File: src/rtl/modexp_ctrl_if.sv
// modexp_ctrl_if: bundles the request/response signals of modexp_ctrl and
// the operand/product lines to the Montgomery multiplier it drives.
//   slave  : modexp_ctrl side (receives request and mp_prod, drives the rest)
//   master : RSA top level plus monpro side
// Signals:
//   start, msg, exp, n, n_inv, r2 : request and operands
//   busy, done, err, result       : status and result
//   mp_calc, mp_a, mp_b, mp_n, mp_n_inv, mp_prod : monpro connection
interface modexp_ctrl_if #(
  parameter int K = 8
);
  logic         start;
  logic [K-1:0] msg;
  logic [K-1:0] exp;
  logic [K-1:0] n;
  logic [K-1:0] n_inv;
  logic [K-1:0] r2;
  logic         mp_calc;
  logic [K-1:0] mp_a;
  logic [K-1:0] mp_b;
  logic [K-1:0] mp_n;
  logic [K-1:0] mp_n_inv;
  logic [K:0]   mp_prod;
  logic         busy;
  logic         done;
  logic         err;
  logic [K-1:0] result;

  modport slave (
    input  start, msg, exp, n, n_inv, r2, mp_prod,
    output mp_calc, mp_a, mp_b, mp_n, mp_n_inv, busy, done, err, result
  );

  modport master (
    output start, msg, exp, n, n_inv, r2, mp_prod,
    input  mp_calc, mp_a, mp_b, mp_n, mp_n_inv, busy, done, err, result
  );
endinterface

File: src/rtl/modexp_ctrl.sv
// modexp_ctrl: left-to-right square-and-multiply sequencer computing
// m^e mod n through one external combinational Montgomery multiplier.
// One monpro operation per clock; each product is registered on the edge
// that ends its state.
// Ports:
//   clk   : system clock, rising edge
//   rst_n : asynchronous active-low reset
//   bus   : modexp_ctrl_if.slave (request, status, result, monpro lines)
//
// state       | meaning
// S_IDLE      | wait for start; latch operands, reject even modulus
// S_TO_MONT_M | mm <= monpro(m, R^2)   (m into Montgomery form)
// S_TO_MONT_1 | x  <= monpro(1, R^2)   (R mod n, Montgomery one)
// S_SQUARE    | x  <= monpro(x, x)
// S_MULT      | x  <= monpro(x, mm)    (exponent bit idx is set)
// S_FROM_MONT | result <= monpro(x, 1)
// S_DONE      | done pulse
module modexp_ctrl #(
  parameter int K = 8
) (
  input  logic          clk,
  input  logic          rst_n,
  modexp_ctrl_if.slave  bus
);

  localparam int IW = (K > 1) ? $clog2(K) : 1;

  typedef enum logic [2:0] {
    S_IDLE,
    S_TO_MONT_M,
    S_TO_MONT_1,
    S_SQUARE,
    S_MULT,
    S_FROM_MONT,
    S_DONE
  } state_t;

  state_t          state, state_nxt;
  logic [K-1:0]    m_reg, e_reg, n_reg, ninv_reg, r2_reg;
  logic [K-1:0]    mm, x, result_q;
  logic [IW-1:0]   idx;
  logic            err_q;

  logic            latch, err_nxt, idx_load, idx_dec;
  logic            mm_we, x_we, res_we;
  logic            calc;
  logic [K-1:0]    op_a, op_b;
  logic [K-1:0]    prod;
  logic            prod_msb_unused;

  // The product is always reduced below n, so the carry bit is never needed.
  assign prod            = bus.mp_prod[K-1:0];
  assign prod_msb_unused = bus.mp_prod[K];

  always_ff @(posedge clk or negedge rst_n) begin
    if (!rst_n) begin
      state    <= S_IDLE;
      m_reg    <= '0;
      e_reg    <= '0;
      n_reg    <= '0;
      ninv_reg <= '0;
      r2_reg   <= '0;
      mm       <= '0;
      x        <= '0;
      idx      <= '0;
      result_q <= '0;
      err_q    <= 1'b0;
    end else begin
      state <= state_nxt;
      err_q <= err_nxt;
      if (latch) begin
        m_reg    <= bus.msg;
        e_reg    <= bus.exp;
        n_reg    <= bus.n;
        ninv_reg <= bus.n_inv;
        r2_reg   <= bus.r2;
      end
      if (mm_we)    mm       <= prod;
      if (x_we)     x        <= prod;
      if (res_we)   result_q <= prod;
      if (idx_load) idx      <= IW'(K - 1);
      else if (idx_dec) idx  <= idx - 1'b1;
    end
  end

  always_comb begin
    state_nxt = state;
    latch     = 1'b0;
    err_nxt   = 1'b0;
    idx_load  = 1'b0;
    idx_dec   = 1'b0;
    mm_we     = 1'b0;
    x_we      = 1'b0;
    res_we    = 1'b0;
    calc      = 1'b0;
    op_a      = '0;
    op_b      = '0;
    case (state)
      S_IDLE: begin
        if (bus.start) begin
          latch = 1'b1;
          // Montgomery reduction needs an odd modulus.
          if (!bus.n[0]) begin
            err_nxt = 1'b1;
          end else begin
            idx_load  = 1'b1;
            state_nxt = S_TO_MONT_M;
          end
        end
      end
      S_TO_MONT_M: begin
        calc      = 1'b1;
        op_a      = m_reg;
        op_b      = r2_reg;
        mm_we     = 1'b1;
        state_nxt = S_TO_MONT_1;
      end
      S_TO_MONT_1: begin
        calc      = 1'b1;
        op_a      = K'(1);
        op_b      = r2_reg;
        x_we      = 1'b1;
        state_nxt = S_SQUARE;
      end
      S_SQUARE: begin
        calc = 1'b1;
        op_a = x;
        op_b = x;
        x_we = 1'b1;
        // idx is consumed by MULT when the bit is set, so it only moves here
        // when no multiply follows.
        if (e_reg[idx]) begin
          state_nxt = S_MULT;
        end else if (idx == '0) begin
          state_nxt = S_FROM_MONT;
        end else begin
          idx_dec   = 1'b1;
          state_nxt = S_SQUARE;
        end
      end
      S_MULT: begin
        calc = 1'b1;
        op_a = x;
        op_b = mm;
        x_we = 1'b1;
        if (idx == '0) begin
          state_nxt = S_FROM_MONT;
        end else begin
          idx_dec   = 1'b1;
          state_nxt = S_SQUARE;
        end
      end
      S_FROM_MONT: begin
        calc      = 1'b1;
        op_a      = x;
        op_b      = K'(1);
        res_we    = 1'b1;
        state_nxt = S_DONE;
      end
      S_DONE: begin
        state_nxt = S_IDLE;
      end
      default: begin
        state_nxt = S_IDLE;
      end
    endcase
  end

  assign bus.mp_calc  = calc;
  assign bus.mp_a     = op_a;
  assign bus.mp_b     = op_b;
  assign bus.mp_n     = n_reg;
  assign bus.mp_n_inv = ninv_reg;
  assign bus.busy     = calc;
  assign bus.done     = (state == S_DONE);
  assign bus.err      = err_q;
  assign bus.result   = result_q;

endmodule

File: src/flat_wrapper.sv
// flat-port wrapper written by rule: the top's interface ports become plain ports
module modexp_ctrl_flat 
#(
  parameter int K = 8
)
  (clk, rst_n, bus_start, bus_msg, bus_exp, bus_n, bus_n_inv, bus_r2, bus_mp_prod, bus_mp_calc, bus_mp_a, bus_mp_b, bus_mp_n, bus_mp_n_inv, bus_busy, bus_done, bus_err, bus_result);
  modexp_ctrl_if #(.K(K)) bus_i ();
  input  logic clk;
  input  logic rst_n;
  input wire logic [$bits(bus_i.start)-1:0] bus_start;
  input wire logic [$bits(bus_i.msg)-1:0] bus_msg;
  input wire logic [$bits(bus_i.exp)-1:0] bus_exp;
  input wire logic [$bits(bus_i.n)-1:0] bus_n;
  input wire logic [$bits(bus_i.n_inv)-1:0] bus_n_inv;
  input wire logic [$bits(bus_i.r2)-1:0] bus_r2;
  input wire logic [$bits(bus_i.mp_prod)-1:0] bus_mp_prod;
  output wire logic [$bits(bus_i.mp_calc)-1:0] bus_mp_calc;
  output wire logic [$bits(bus_i.mp_a)-1:0] bus_mp_a;
  output wire logic [$bits(bus_i.mp_b)-1:0] bus_mp_b;
  output wire logic [$bits(bus_i.mp_n)-1:0] bus_mp_n;
  output wire logic [$bits(bus_i.mp_n_inv)-1:0] bus_mp_n_inv;
  output wire logic [$bits(bus_i.busy)-1:0] bus_busy;
  output wire logic [$bits(bus_i.done)-1:0] bus_done;
  output wire logic [$bits(bus_i.err)-1:0] bus_err;
  output wire logic [$bits(bus_i.result)-1:0] bus_result;
  assign bus_i.start = bus_start;
  assign bus_i.msg = bus_msg;
  assign bus_i.exp = bus_exp;
  assign bus_i.n = bus_n;
  assign bus_i.n_inv = bus_n_inv;
  assign bus_i.r2 = bus_r2;
  assign bus_i.mp_prod = bus_mp_prod;
  assign bus_mp_calc = bus_i.mp_calc;
  assign bus_mp_a = bus_i.mp_a;
  assign bus_mp_b = bus_i.mp_b;
  assign bus_mp_n = bus_i.mp_n;
  assign bus_mp_n_inv = bus_i.mp_n_inv;
  assign bus_busy = bus_i.busy;
  assign bus_done = bus_i.done;
  assign bus_err = bus_i.err;
  assign bus_result = bus_i.result;
  modexp_ctrl #(.K(K)) u_core (.clk(clk), .rst_n(rst_n), .bus(bus_i));
endmodule
File: config.mk
export PLATFORM = ihp-sg13g2
export DESIGN_NAME = modexp_ctrl_flat
export DESIGN_NICKNAME = d
export VERILOG_FILES = /design/src/rtl/modexp_ctrl_if.sv /design/src/rtl/modexp_ctrl.sv /design/src/flat_wrapper.sv
export SDC_FILE = /design/constraint.sdc
export NUM_CORES = 1
export LEC_CHECK = 0
export BUFFER_PORTS_ARGS = -buffer_cell sg13g2_buf_4
export CAP_MARGIN = 5
export CELL_PAD_IN_SITES_DETAIL_PLACEMENT = 0
export CELL_PAD_IN_SITES_GLOBAL_PLACEMENT = 2
export CORE_AREA = 25 25 148 151
export CTS_BUF_LIST = sg13g2_buf_4
export DETAILED_ROUTE_END_ITERATION = 10
export DIE_AREA = 0 0 173 176
export PLACE_DENSITY = 0.95
export SETUP_SLACK_MARGIN = 0.4
export SYNTH_ARGS = -nofsm -noshare
export SYNTH_HDL_FRONTEND = slang
export SYNTH_SLANG_ARGS = --single-unit
export TNS_END_PERCENT = 5
File: constraint.sdc
create_clock -name clk -period 2.3 [get_ports clk]
set_input_delay 0.23 -clock clk [delete_from_list [all_inputs] [get_ports clk]]
set_output_delay 0.23 -clock clk [all_outputs]
set_load 0.05 [all_outputs]
After elaboration in Yosys (flattened, before gate mapping)
Index checks and enable logic that the tools add are counted.
- input bits: 52
- word-level logic and storage cells: 55
- bits in registers: 71
- add/sub/neg operators: 1
- reductions and logical operators: 8
- mux-type cells: 26
- order comparisons: 1
- equality and inequality tests: 8
- operators by type and width (cell ; number):
    $pmux 8 s4 ; 1
    $pmux 8 s3 ; 1
    $mux 3 ; 6
    $pmux 3 s6 ; 1
    $mux 1 ; 15
    $eq 3x3->1 const B ; 3
    $eq 3x2->1 const B ; 2
    $logic_not 3->1 ; 2
    $reduce_or 3->1 ; 2
    $reduce_or 5->1 ; 1
    $lt 3x4->1 const B ; 1
    $ne 2x2->1 const B ; 2
    $bmux 1 s3 ; 1
    $eq 3x1->1 const B ; 1
    $sub 3x1->3 const B ; 1
    $pmux 1 s2 ; 1
    $reduce_and 2->1 ; 1
    $reduce_bool 2->1 ; 1
    $reduce_or 2->1 ; 1

Logic depth before layout (Yosys ltp)
Gate-level depths: netlist of the first run.
- word-level depth: 6
- mapped depth: 6

Worst setup path after synthesis of the first run
OpenSTA, ideal clock, no wires.
- path type: register -> output
- start: reg u_core.state[1]
- end: out bus_mp_calc
- path buffers: 3
- arrival: 1121 ps
- cell stages (with the launch flop): 6
- required time: 2070 ps
- slack: 949 ps
- cells stage by stage: dfrbpq_1 > buf_8 > buf_1 > nand2_1 > nor2b_1 > buf_1
- cells in the longest elaborated chain, start to end: 3
- elaborated cells on any way between the ends: 7
- classes of those cells: 5 x eq/ne; 1 x mux; 1 x reduce/logical
- RTL lines (element ; line ; text):
    from (decl) ; modexp_ctrl.sv:38 ; state_t state, state_nxt;
    from (signal assigned) ; modexp_ctrl.sv:69 ; state <= state_nxt;
    $eq 3x1->1 (tied with other cells) ; modexp_ctrl.sv:98 ; case (state)
    $reduce_or 5->1 (no source line) (*) ; -- ;
    $mux 1 (*) ; modexp_ctrl.sv:98 ;
    to (decl) ; flat_wrapper.sv:17 ; output wire logic [$bits(bus_i.mp_calc)-1:0] bus_mp_calc;
Mark *: on every way between the ends. The rest lies on a longest branch, timed or not.

Final worst setup path of the first run
- start: reg u_core.state[0]
- end: out bus_mp_b[7]
- cells in the longest elaborated chain, start to end: 3
- elaborated cells on any way between the ends: 7
- classes of those cells: 5 x eq/ne; 1 x mux; 1 x reduce/logical
- RTL lines (element ; line ; text):
    $eq 3x1->1 / $eq 3x2->1 (equally long branches) ; modexp_ctrl.sv:98 ;
    $reduce_or 2->1 (no source line) ; -- ;
    $pmux 8 s4 (*) ; modexp_ctrl.sv:98 ;
    to (decl) ; flat_wrapper.sv:19 ; output wire logic [$bits(bus_i.mp_b)-1:0] bus_mp_b;
Marked as above.

==> impl_metrics.json, run 1 <==
{
  "route.detailed.drc": 0,
  "setup_violations": 0,
  "drtIter0Drc": 133,
  "cts_made_buffers": 17,
  "ys.flop_type": "dfrbpq_1",
  "pin_count": 96,
  "synth.area.top_cells": "dfrbpq_1 (57%), mux2_1 (21%), o21ai_1 (4.0%)",
  "final_area_um2": 7720,
  "yosysMostFrequentCell": "mux2_1",
  "yosysTopAreaCell": "dfrbpq_1",
  "r2r-start": "u_core.state[0]",
  "clkLatencyLatePin_ns": 0.28,
  "crit_fanout": 8,
  "synth_warnings": 1,
  "tritoncts": "built",
  "antenna_found_initial": 0,
  "criticalPathCategory": "reg2out",
  "setup_slack_ns": 0.578,
  "dpl-instance-area_um2": 7420,
  "clockBufferDepth": 2,
  "track_usage_pct": 5.75,
  "final_nets": 444,
  "critPathCaptureType": "output pin",
  "critPathLaunchType": "flop",
  "start_util_pct": 41.2,
  "r2r_setup_slack_ns": 0.83,
  "p_per_area_nw_per_um2": 762,
  "viasPerCell": 5.98,
  "period_share_pct": 74.9,
  "dp_hpwl_um": 10200,
  "skew_ns": 0.00529,
  "post-place-ws_ns": 0.831,
  "netlist_instances": 267,
  "die-width_um": 173,
  "run_status": "complete, but fails checks",
  "area_growth_pct": 26.7,
  "drv_fanout": 1,
  "cts_sinks": 71,
  "final_cells": 399,
  "worstPathArrival_ns": 1.49,
  "hp-class": "in2reg",
  "timing.critical_path.to": "bus_mp_b[7]",
  "timing.hold.ws_ns": 0.0826,
  "synth_common_cells": "mux2_1 (72), dfrbpq_1 (71), o21ai_1 (27), nand2_1 (20), a22oi_1 (15)",
  "die_h_um": 176,
  "grt_pass1_vias": 2586,
  "final_antenna_net_count": 0,
  "antenna_cells": 0,
  "core.rowCount": 32,
  "worstRegToRegCells": 4,
  "setup.worst_path.start": "u_core.state[0]",
  "grt_overflow_total": 0,
  "ys_seq_elements": 71,
  "ir_drop_mv": 8.69,
  "syn-cell-area_um2": 6100,
  "critPathRequiredTime_ns": 2.07,
  "grt_pass1_wl_um": 19100,
  "path_clk_slew_ns": 0.04,
  "drive_above_1_share_pct": 29.8,
  "max-cap-violations": 0,
  "port_buffers": 94,
  "p_leak_nw": 506,
  "hold_viol": 0,
  "root_buffer": "buf_4",
  "setup-tns-final_ns": 0,
  "vias": 2387,
  "ys_types": 31,
  "rsz0062_at_grt": "no",
  "synth_top_area_share_pct": 57.1,
  "relSlewSlack_pct": 73.6,
  "grt_max_degree": 17,
  "fill_cells": 783,
  "dr.pass1.iters": 4,
  "r2r_end": "u_core.x[0]",
  "place_congestion": 0.533,
  "core-area_um2": 14800,
  "tap_cells": 0,
  "max_freq_mhz": 581,
  "tightest_slew_ns": 0.661,
  "htreeDepth": 4,
  "maxSlewViolCount": 0,
  "violations": "fanout limit",
  "syn_area_per_cell_um2": 22.8,
  "power_mw": 5.88,
  "die_area_um2": 30400,
  "utilization_pct": 52.2,
  "finalCriticalPeriod_ns": 1.72,
  "dpl.cell_count": 373,
  "ys_seq_area_share_pct": 57.1,
  "drt-total-wl_um": 12700,
  "wl_per_cell_um": 31.7,
  "syn-num-nets": 319
}
critical path: stages, from the launching register on:
cell	delay (ns)
dfrbpq_1	0.19
buf_1	0.16
buf_1	0.18
buf_1	0.17
mux2_1	0.19
a22oi_1	0.10
o21ai_1	0.09
buf_4	0.13
layout by cell type, fill, tap and decap left out, types with 2 or more instances in the layout:
cell      instances
buf_4           111
mux2_1           72
dfrbpq_1         71
buf_1            30
o21ai_1          27
nand2_1          20
a22oi_1          15
inv_1            13
nor2b_1           5
nor2_1            4
nor3_1            4
nand3_1           3
a21o_1            2
and2_1            2
mux4_1            2
a21oi_1           2
nand3b_1          2
a221oi_1          2
routing by layer:
layer	share of wire [%]	routed length (µm)	track usage, %
Metal5	0	0	0
Metal2	50	6360	13.8
Metal3	48	6050	9.68
Metal4	2.0	247	0
worst min-delay path by stage:
stage | from | end | slack [ns] | cells after the start
2_1_floorplan | bus_n[0] | u_core.bus.err | 0.28 | 1
5_1_grt | bus_n[0] | u_core.bus.err | 0.06 | 2
6_report | bus_n[0] | u_core.bus.err | 0.08 | 2
3_3_place_gp | u_core.bus.mp_n[0] | u_core.bus.mp_n[0] | 0.30 | 2
3_5_place_dp | u_core.bus.mp_n[0] | u_core.bus.mp_n[0] | 0.30 | 2
4_1_cts | bus_n[0] | u_core.bus.err | 0.07 | 2
cell families (layout without fill, tap and decap cells):
kind of cell	after synthesis	in the layout	share of synthesized area [%]
flops	71	71	57.1
simple gates	51	51	7.53
compound gates	48	48	7.88
buf+inv	22	154	4.52
mux	75	75	23.0
layout make-up:
type                       count  area (µm²)  area share (%)
sequential                    71        3480            45.0
inverter                       4        21.8           0.282
multi-input combinational    174        2340            30.4
clock buffer                  17         247            3.20
timing repair buffer         124        1580            20.5
clock inverter                 9        49.0           0.634
what timing repair did:
| action | 4_1_cts | 5_1_grt |
|---|---|---|
| setup buffers | 0 | 0 |
| setup endpoints to repair | 0 | 1 |
| gates resized for setup | 0 | 1 |
| hold buffers | 0 | 0 |
report_power, final:
group | internal [mW] | switching [mW]
combinational | 1.15 | 1.41
clock | 0.280 | 0.282
sequential | 2.50 | 0.258
total | 3.93 | 1.95
Power figures use the tool's default switching activity.
==> run 2: changes to the inputs <==
--- a/config.mk
+++ b/config.mk
@@ -5,15 +5,16 @@
 export SDC_FILE = /design/constraint.sdc
 export NUM_CORES = 1
 export LEC_CHECK = 0
+export ABC_AREA = 1
 export BUFFER_PORTS_ARGS = -buffer_cell sg13g2_buf_4
 export CAP_MARGIN = 5
 export CELL_PAD_IN_SITES_DETAIL_PLACEMENT = 0
 export CELL_PAD_IN_SITES_GLOBAL_PLACEMENT = 2
-export CORE_AREA = 25 25 148 151
+export CORE_AREA = 25 25 161 164
 export CTS_BUF_LIST = sg13g2_buf_4
 export DETAILED_ROUTE_END_ITERATION = 10
-export DIE_AREA = 0 0 173 176
-export PLACE_DENSITY = 0.95
+export DIE_AREA = 0 0 186 189
+export PLACE_DENSITY = 0.87
 export SETUP_SLACK_MARGIN = 0.4
 export SYNTH_ARGS = -nofsm -noshare
 export SYNTH_HDL_FRONTEND = slang
==> constraint.sdc (replaced) <==
create_clock -name clk -period 1.4 [get_ports clk]
set_input_delay 0.14 -clock clk [delete_from_list [all_inputs] [get_ports clk]]
set_output_delay 0.14 -clock clk [all_outputs]
set_load 0.05 [all_outputs]
==> impl_metrics.json, run 2 <==
{
  "tritoncts": "built",
  "critPathLaunchType": "flop",
  "htreeDepth": 4,
  "vias": 2607,
  "rsz0062_at_grt": "yes",
  "final_antenna_net_count": 0,
  "final_cells": 492,
  "grt_pass1_vias": 2818,
  "drive_above_1_share_pct": 30.1,
  "ys_types": 24,
  "criticalPathCategory": "reg2out",
  "port_buffers": 94,
  "p_per_area_nw_per_um2": 1200,
  "maxSlewViolCount": 0,
  "pin_count": 96,
  "drtIter0Drc": 98,
  "min_to": "u_core.x[7]",
  "clockBufferDepth": 2,
  "finalCriticalPeriod_ns": 1.28,
  "setup-tns-final_ns": 0,
  "dp_hpwl_um": 10700,
  "wl_metal4_um": 235,
  "core-area_um2": 18400,
  "worstPathArrival_ns": 1.14,
  "wl_per_cell_um": 27.1,
  "utilization_pct": 43.3,
  "final_common_cell": "buf_4",
  "core.rowCount": 36,
  "hold_viol": 0,
  "yosysMostFrequentCell": "dfrbpq_1",
  "final_nets": 531,
  "fill_cells": 1142,
  "synth_warnings": 1,
  "synth.area.top_cells": "dfrbpq_1 (60%), mux2_1 (9.1%), o21ai_1 (5.2%)",
  "syn_area_per_cell_um2": 18.6,
  "viasPerCell": 5.30,
  "synth_common_cells": "dfrbpq_1 (71), nand2_1 (40), inv_1 (34), o21ai_1 (33), nor2_1 (30)",
  "netlist_instances": 309,
  "run_status": "complete, but fails checks",
  "grt_pass1_wl_um": 19700,
  "dr.pass1.iters": 4,
  "setup_violations": 0,
  "ys.flop_type": "dfrbpq_1",
  "relSlewSlack_pct": 90.4,
  "period_share_pct": 91.7,
  "dpl.cell_count": 426,
  "track_usage_pct": 5.18,
  "yosysTopAreaCell": "dfrbpq_1",
  "max-cap-violations": 0,
  "root_buffer": "buf_4",
  "ir_drop_mv": 19.4,
  "die-width_um": 186,
  "wl_metal2_um": 7840,
  "synth_top_area_share_pct": 60.4,
  "ys_seq_elements": 71,
  "r2r-start": "u_core.state[1]",
  "grt_max_degree": 17,
  "start_util_pct": 31.3,
  "final_cell_mix": "buf_4 (113), dfrbpq_1 (68), inv_1 (48)",
  "place_congestion": 0.527,
  "grt_overflow_total": 0,
  "violations": "fanout limit",
  "timing.hold.ws_ns": 0.0371,
  "drt-total-wl_um": 13300,
  "path_clk_slew_ns": 0.04,
  "hp-class": "in2reg",
  "syn-cell-area_um2": 5760,
  "min_from": "bus_mp_prod[7]",
  "cts_sinks": 71,
  "syn-num-nets": 361,
  "cts_made_buffers": 17,
  "tightest_slew_ns": 0.241,
  "ys_seq_area_share_pct": 60.4,
  "drv_fanout": 1,
  "die_h_um": 189,
  "area_growth_pct": 38.5,
  "tap_cells": 0,
  "antenna_found_initial": 0,
  "whs_path_depth": 3,
  "p_leak_nw": 703,
  "clkLatencyLatePin_ns": 0.29,
  "max_freq_mhz": 779,
  "route.detailed.drc": 0,
  "r2r_end": "u_core.bus.mp_n[7]",
  "die_area_um2": 35200,
  "skew_ns": 0.0115,
  "worstRegToRegCells": 8,
  "critPathRequiredTime_ns": 1.26,
  "crit_fanout": 4,
  "antenna_cells": 0,
  "critPathCaptureType": "output pin",
  "wl_metal3_um": 5250,
  "r2r_setup_slack_ns": 0.18
}
## run 2: report_power, final
group          switching [mW]  internal [mW]  total [mW]
registers               0.345           4.10        4.44
clock network           0.509          0.474       0.984
logic                    2.51           1.67        4.18
total                    3.37           6.24        9.61
## run 2: layer usage
| layer | global-route usage [%] | part of all wire [%] | vias up |
|---|---|---|---|
| Metal2 | 13.5 | 59 | 1150 |
| Metal5 | 0 | 0 | - |
| Metal1 | - | - | 1428 |
| Metal4 | 0 | 1.8 | 0 |
| Metal3 | 7.77 | 39 | 29 |
## run 2: how the worst max path moves through the flow
| stage | slack, ns | cells after the start | startpoint | to |
|---|---|---|---|---|
| 3_5_place_dp | 0.22 | 7 | u_core.state[0] | u_core.bus.mp_n[7] |
| 6_report | 0.12 | 8 | u_core.state[2] | bus_mp_b[1] |
| 3_3_place_gp | 0.26 | 7 | u_core.state[2] | u_core.bus.mp_n[4] |
| 2_1_floorplan | 0.28 | 6 | u_core.state[0] | bus_mp_b[0] |
| 5_1_grt | 0.02 | 7 | u_core.state[2] | bus_mp_b[5] |
| 4_1_cts | 0.09 | 7 | u_core.state[2] | bus_mp_b[5] |
## run 2: through the flow
stage | area, µm² | setup slack, ns | total power [mW]
2_1_floorplan | 5800 | 0.284 | 7.07
3_3_place_gp | 7260 | 0.255 | 8.49
3_5_place_dp | 7260 | 0.221 | 8.56
4_1_cts | 7710 | 0.0882 | 9.64
5_1_grt | 7970 | 0.0223 | 10.1
6_report | 7970 | 0.117 | 9.61
## run 2: cells by family after synthesis
kind of cell | share of synthesized area [%]
flip-flops | 60.4
AO/OA/AOI/OAI | 10.4
multiplexers | 9.14
buffers and inverters | 6.55
AND/OR/NAND/NOR | 13.3
XOR/XNOR | 0.252
## run 2: what timing repair did
item / 4_1_cts / 5_1_grt
endpoints found under the hold margin: 1 / 11
resized for setup: 6 / 3
pin swaps: 6 / 7
hold buffers: 1 / 11
setup buffers: 12 / 10
endpoints found under the setup margin: 70 / 84
## run 2: critical path, stage by stage, from the launching register on
cell and delay (ns):
dfrbpq_2 0.20, inv_4 0.04, nor2_2 0.07, inv_2 0.05, nor2_2 0.08, buf_2 0.12, a22oi_1 0.09, o21ai_1 0.06
buf_4 0.15
## run 2: cell type report
class / instances / area, µm² / area share (%)
Inverter: 38 / 227 / 2.84
Clock inverter: 15 / 81.6 / 1.02
Multi-Input combinational cell: 189 / 1920 / 24.1
Timing Repair Buffer: 162 / 2020 / 25.3
Sequential cell: 71 / 3480 / 43.7
Clock buffer: 17 / 247 / 3.09
==> run 3: changes to the inputs <==
--- a/config.mk
+++ b/config.mk
@@ -15,7 +15,7 @@
 export DETAILED_ROUTE_END_ITERATION = 10
 export DIE_AREA = 0 0 186 189
 export PLACE_DENSITY = 0.87
-export SETUP_SLACK_MARGIN = 0.4
+export SETUP_SLACK_MARGIN = 0.2
 export SYNTH_ARGS = -nofsm -noshare
 export SYNTH_HDL_FRONTEND = slang
 export SYNTH_SLANG_ARGS = --single-unit
==> impl_metrics.json, run 3 (same netlist as run 2, synthesis figures left out) <==
{
  "max-cap-violations": 0,
  "viasPerCell": 5.31,
  "metal4_usage_pct": 0,
  "grt_util_metal2_pct": 13.0,
  "violations": "fanout limit",
  "ir_drop_mv": 10.1,
  "die_h_um": 189,
  "finalCriticalPeriod_ns": 1.29,
  "drive_above_1_share_pct": 30.4,
  "drtIter0Drc": 97,
  "combPwrFrac_pct": 43.5,
  "grtUsagemetal3_pct": 7.85,
  "grt_pass1_vias": 2765,
  "min_from": "bus_mp_prod[0]",
  "criticalPathCategory": "reg2out",
  "hp-class": "in2reg",
  "swShare_pct": 34.8,
  "setup.worst_path.start": "u_core.state[1]",
  "clockBufferDepth": 2,
  "start_util_pct": 31.3,
  "clkLatencyLatePin_ns": 0.28,
  "worstRegToRegCells": 10,
  "maxSlewViolCount": 0,
  "r2r_end": "u_core.x[1]",
  "path_clk_slew_ns": 0.04,
  "drt-total-wl_um": 12800,
  "relSlewSlack_pct": 91.1,
  "final_antenna_net_count": 0,
  "wl_per_cell_um": 27.1,
  "worstPathArrival_ns": 1.15,
  "crit_fanout": 5,
  "seq_power_share_pct": 46.6,
  "grt_pass1_wl_um": 19400,
  "setup_violations": 0,
  "critPathLaunchType": "flop",
  "grt_max_degree": 17,
  "rsz0062_at_grt": "yes",
  "core-area_um2": 18400,
  "antenna_cells": 0,
  "clkPwrFrac_pct": 9.9,
  "htreeDepth": 4,
  "p_per_area_nw_per_um2": 1220,
  "cts_made_buffers": 17,
  "tritoncts": "built",
  "tightest_slew_ns": 0.222,
  "whs_path_depth": 3,
  "r2r-start": "u_core.state[2]",
  "track_usage_pct": 5.10,
  "final_common_cell": "buf_4",
  "antenna_found_initial": 0,
  "skew_ns": 0.00420,
  "final_cell_mix": "buf_4 (112), dfrbpq_1 (68), inv_1 (42)",
  "timing.hold.ws_ns": 0.0312,
  "fill_cells": 1139,
  "p_leak_nw": 714,
  "area_growth_pct": 35.8,
  "hold_viol": 0,
  "pin_count": 96,
  "dp_hpwl_um": 10500,
  "r2r_setup_slack_ns": 0.24,
  "period_share_pct": 92.4,
  "core.rowCount": 36,
  "port_buffers": 94,
  "critPathCaptureType": "output pin",
  "cts_sinks": 71,
  "max_freq_mhz": 773,
  "drv_fanout": 1,
  "die_area_um2": 35200,
  "die-width_um": 186,
  "route.detailed.drc": 0,
  "root_buffer": "buf_4",
  "final_nets": 518,
  "min_to": "u_core.x[0]",
  "grt_overflow_total": 0,
  "place_congestion": 0.507,
  "grt.busiest_layer": "Metal2",
  "cellInternalPower_mw": 6.22,
  "critPathRequiredTime_ns": 1.26,
  "vias": 2512,
  "switchingPower_mw": 3.32,
  "setup-tns-final_ns": 0,
  "dr.pass1.iters": 4,
  "power_mw": 9.54,
  "tap_cells": 0,
  "run_status": "complete, but fails checks"
}
[run 3: what timing repair did]
item | 4_1_cts | 5_1_grt
endpoints found under the setup margin | 20 | 54
endpoints found under the hold margin | 1 | 7
pin swaps | 7 | 6
setup buffers | 12 | 2
resized for setup | 14 | 0
hold buffers | 1 | 7
[run 3: area by class of cell]
type | instances | area (µm²) | share of cell area, %
clock buffers | 17 | 247 | 3.16
flip-flops and latches | 71 | 3480 | 44.5
repair buffers | 149 | 1900 | 24.3
clock inverters | 9 | 49.0 | 0.626
inverters | 38 | 220 | 2.81
multi-input cells | 189 | 1920 | 24.5
[run 3: metal layers]
metal	wire length (µm)	up-vias
Metal1	-	1394
Metal5	0	-
Metal3	5280	20
Metal4	121	0
Metal2	7420	1098
[run 3: power by group through the flow]
stage / sequential (mW) / clock, mW / combinational (mW)
after floorplan: 4.94 / 0 / 2.07
after global placement: 4.47 / 0 / 3.99
after detailed placement: 4.49 / 0 / 4.02
after CTS: 4.46 / 0.977 / 4.21
after global routing: 4.53 / 1.07 / 4.48
final: 4.44 / 0.946 / 4.15
[run 3: through the flow]
step / std cells / cell area (µm²) / setup WS (ns) / utilization, %
2_1_floorplan: 309 / 5760 / 0.196 / -
3_3_place_gp: 425 / 7220 / 0.193 / 39.2
3_5_place_dp: 425 / 7220 / 0.167 / 39.2
4_1_cts: 464 / 7690 / 0.0837 / 41.8
5_1_grt: 473 / 7820 / 0.00473 / 42.5
6_report: 473 / 7820 / 0.106 / 42.5
[run 3: worst max path at each step]
stage / to / slack, ns / depth (start not counted)
after floorplan: bus_mp_b[0] / 0.20 / 6
after global routing: bus_mp_b[6] / 0.005 / 7
after global placement: bus_mp_b[6] / 0.19 / 6
after detailed placement: bus_mp_b[6] / 0.17 / 6
after CTS: bus_mp_b[6] / 0.08 / 7
final: bus_mp_a[6] / 0.11 / 6
[run 3: worst max-delay path, cell delays in order (launching register included)]
cell and delay, ns:
dfrbpq_2 0.22, nand2_2 0.08, nor2_2 0.11, nor2_2 0.09, buf_2 0.10, o21ai_1 0.11
buf_4 0.16
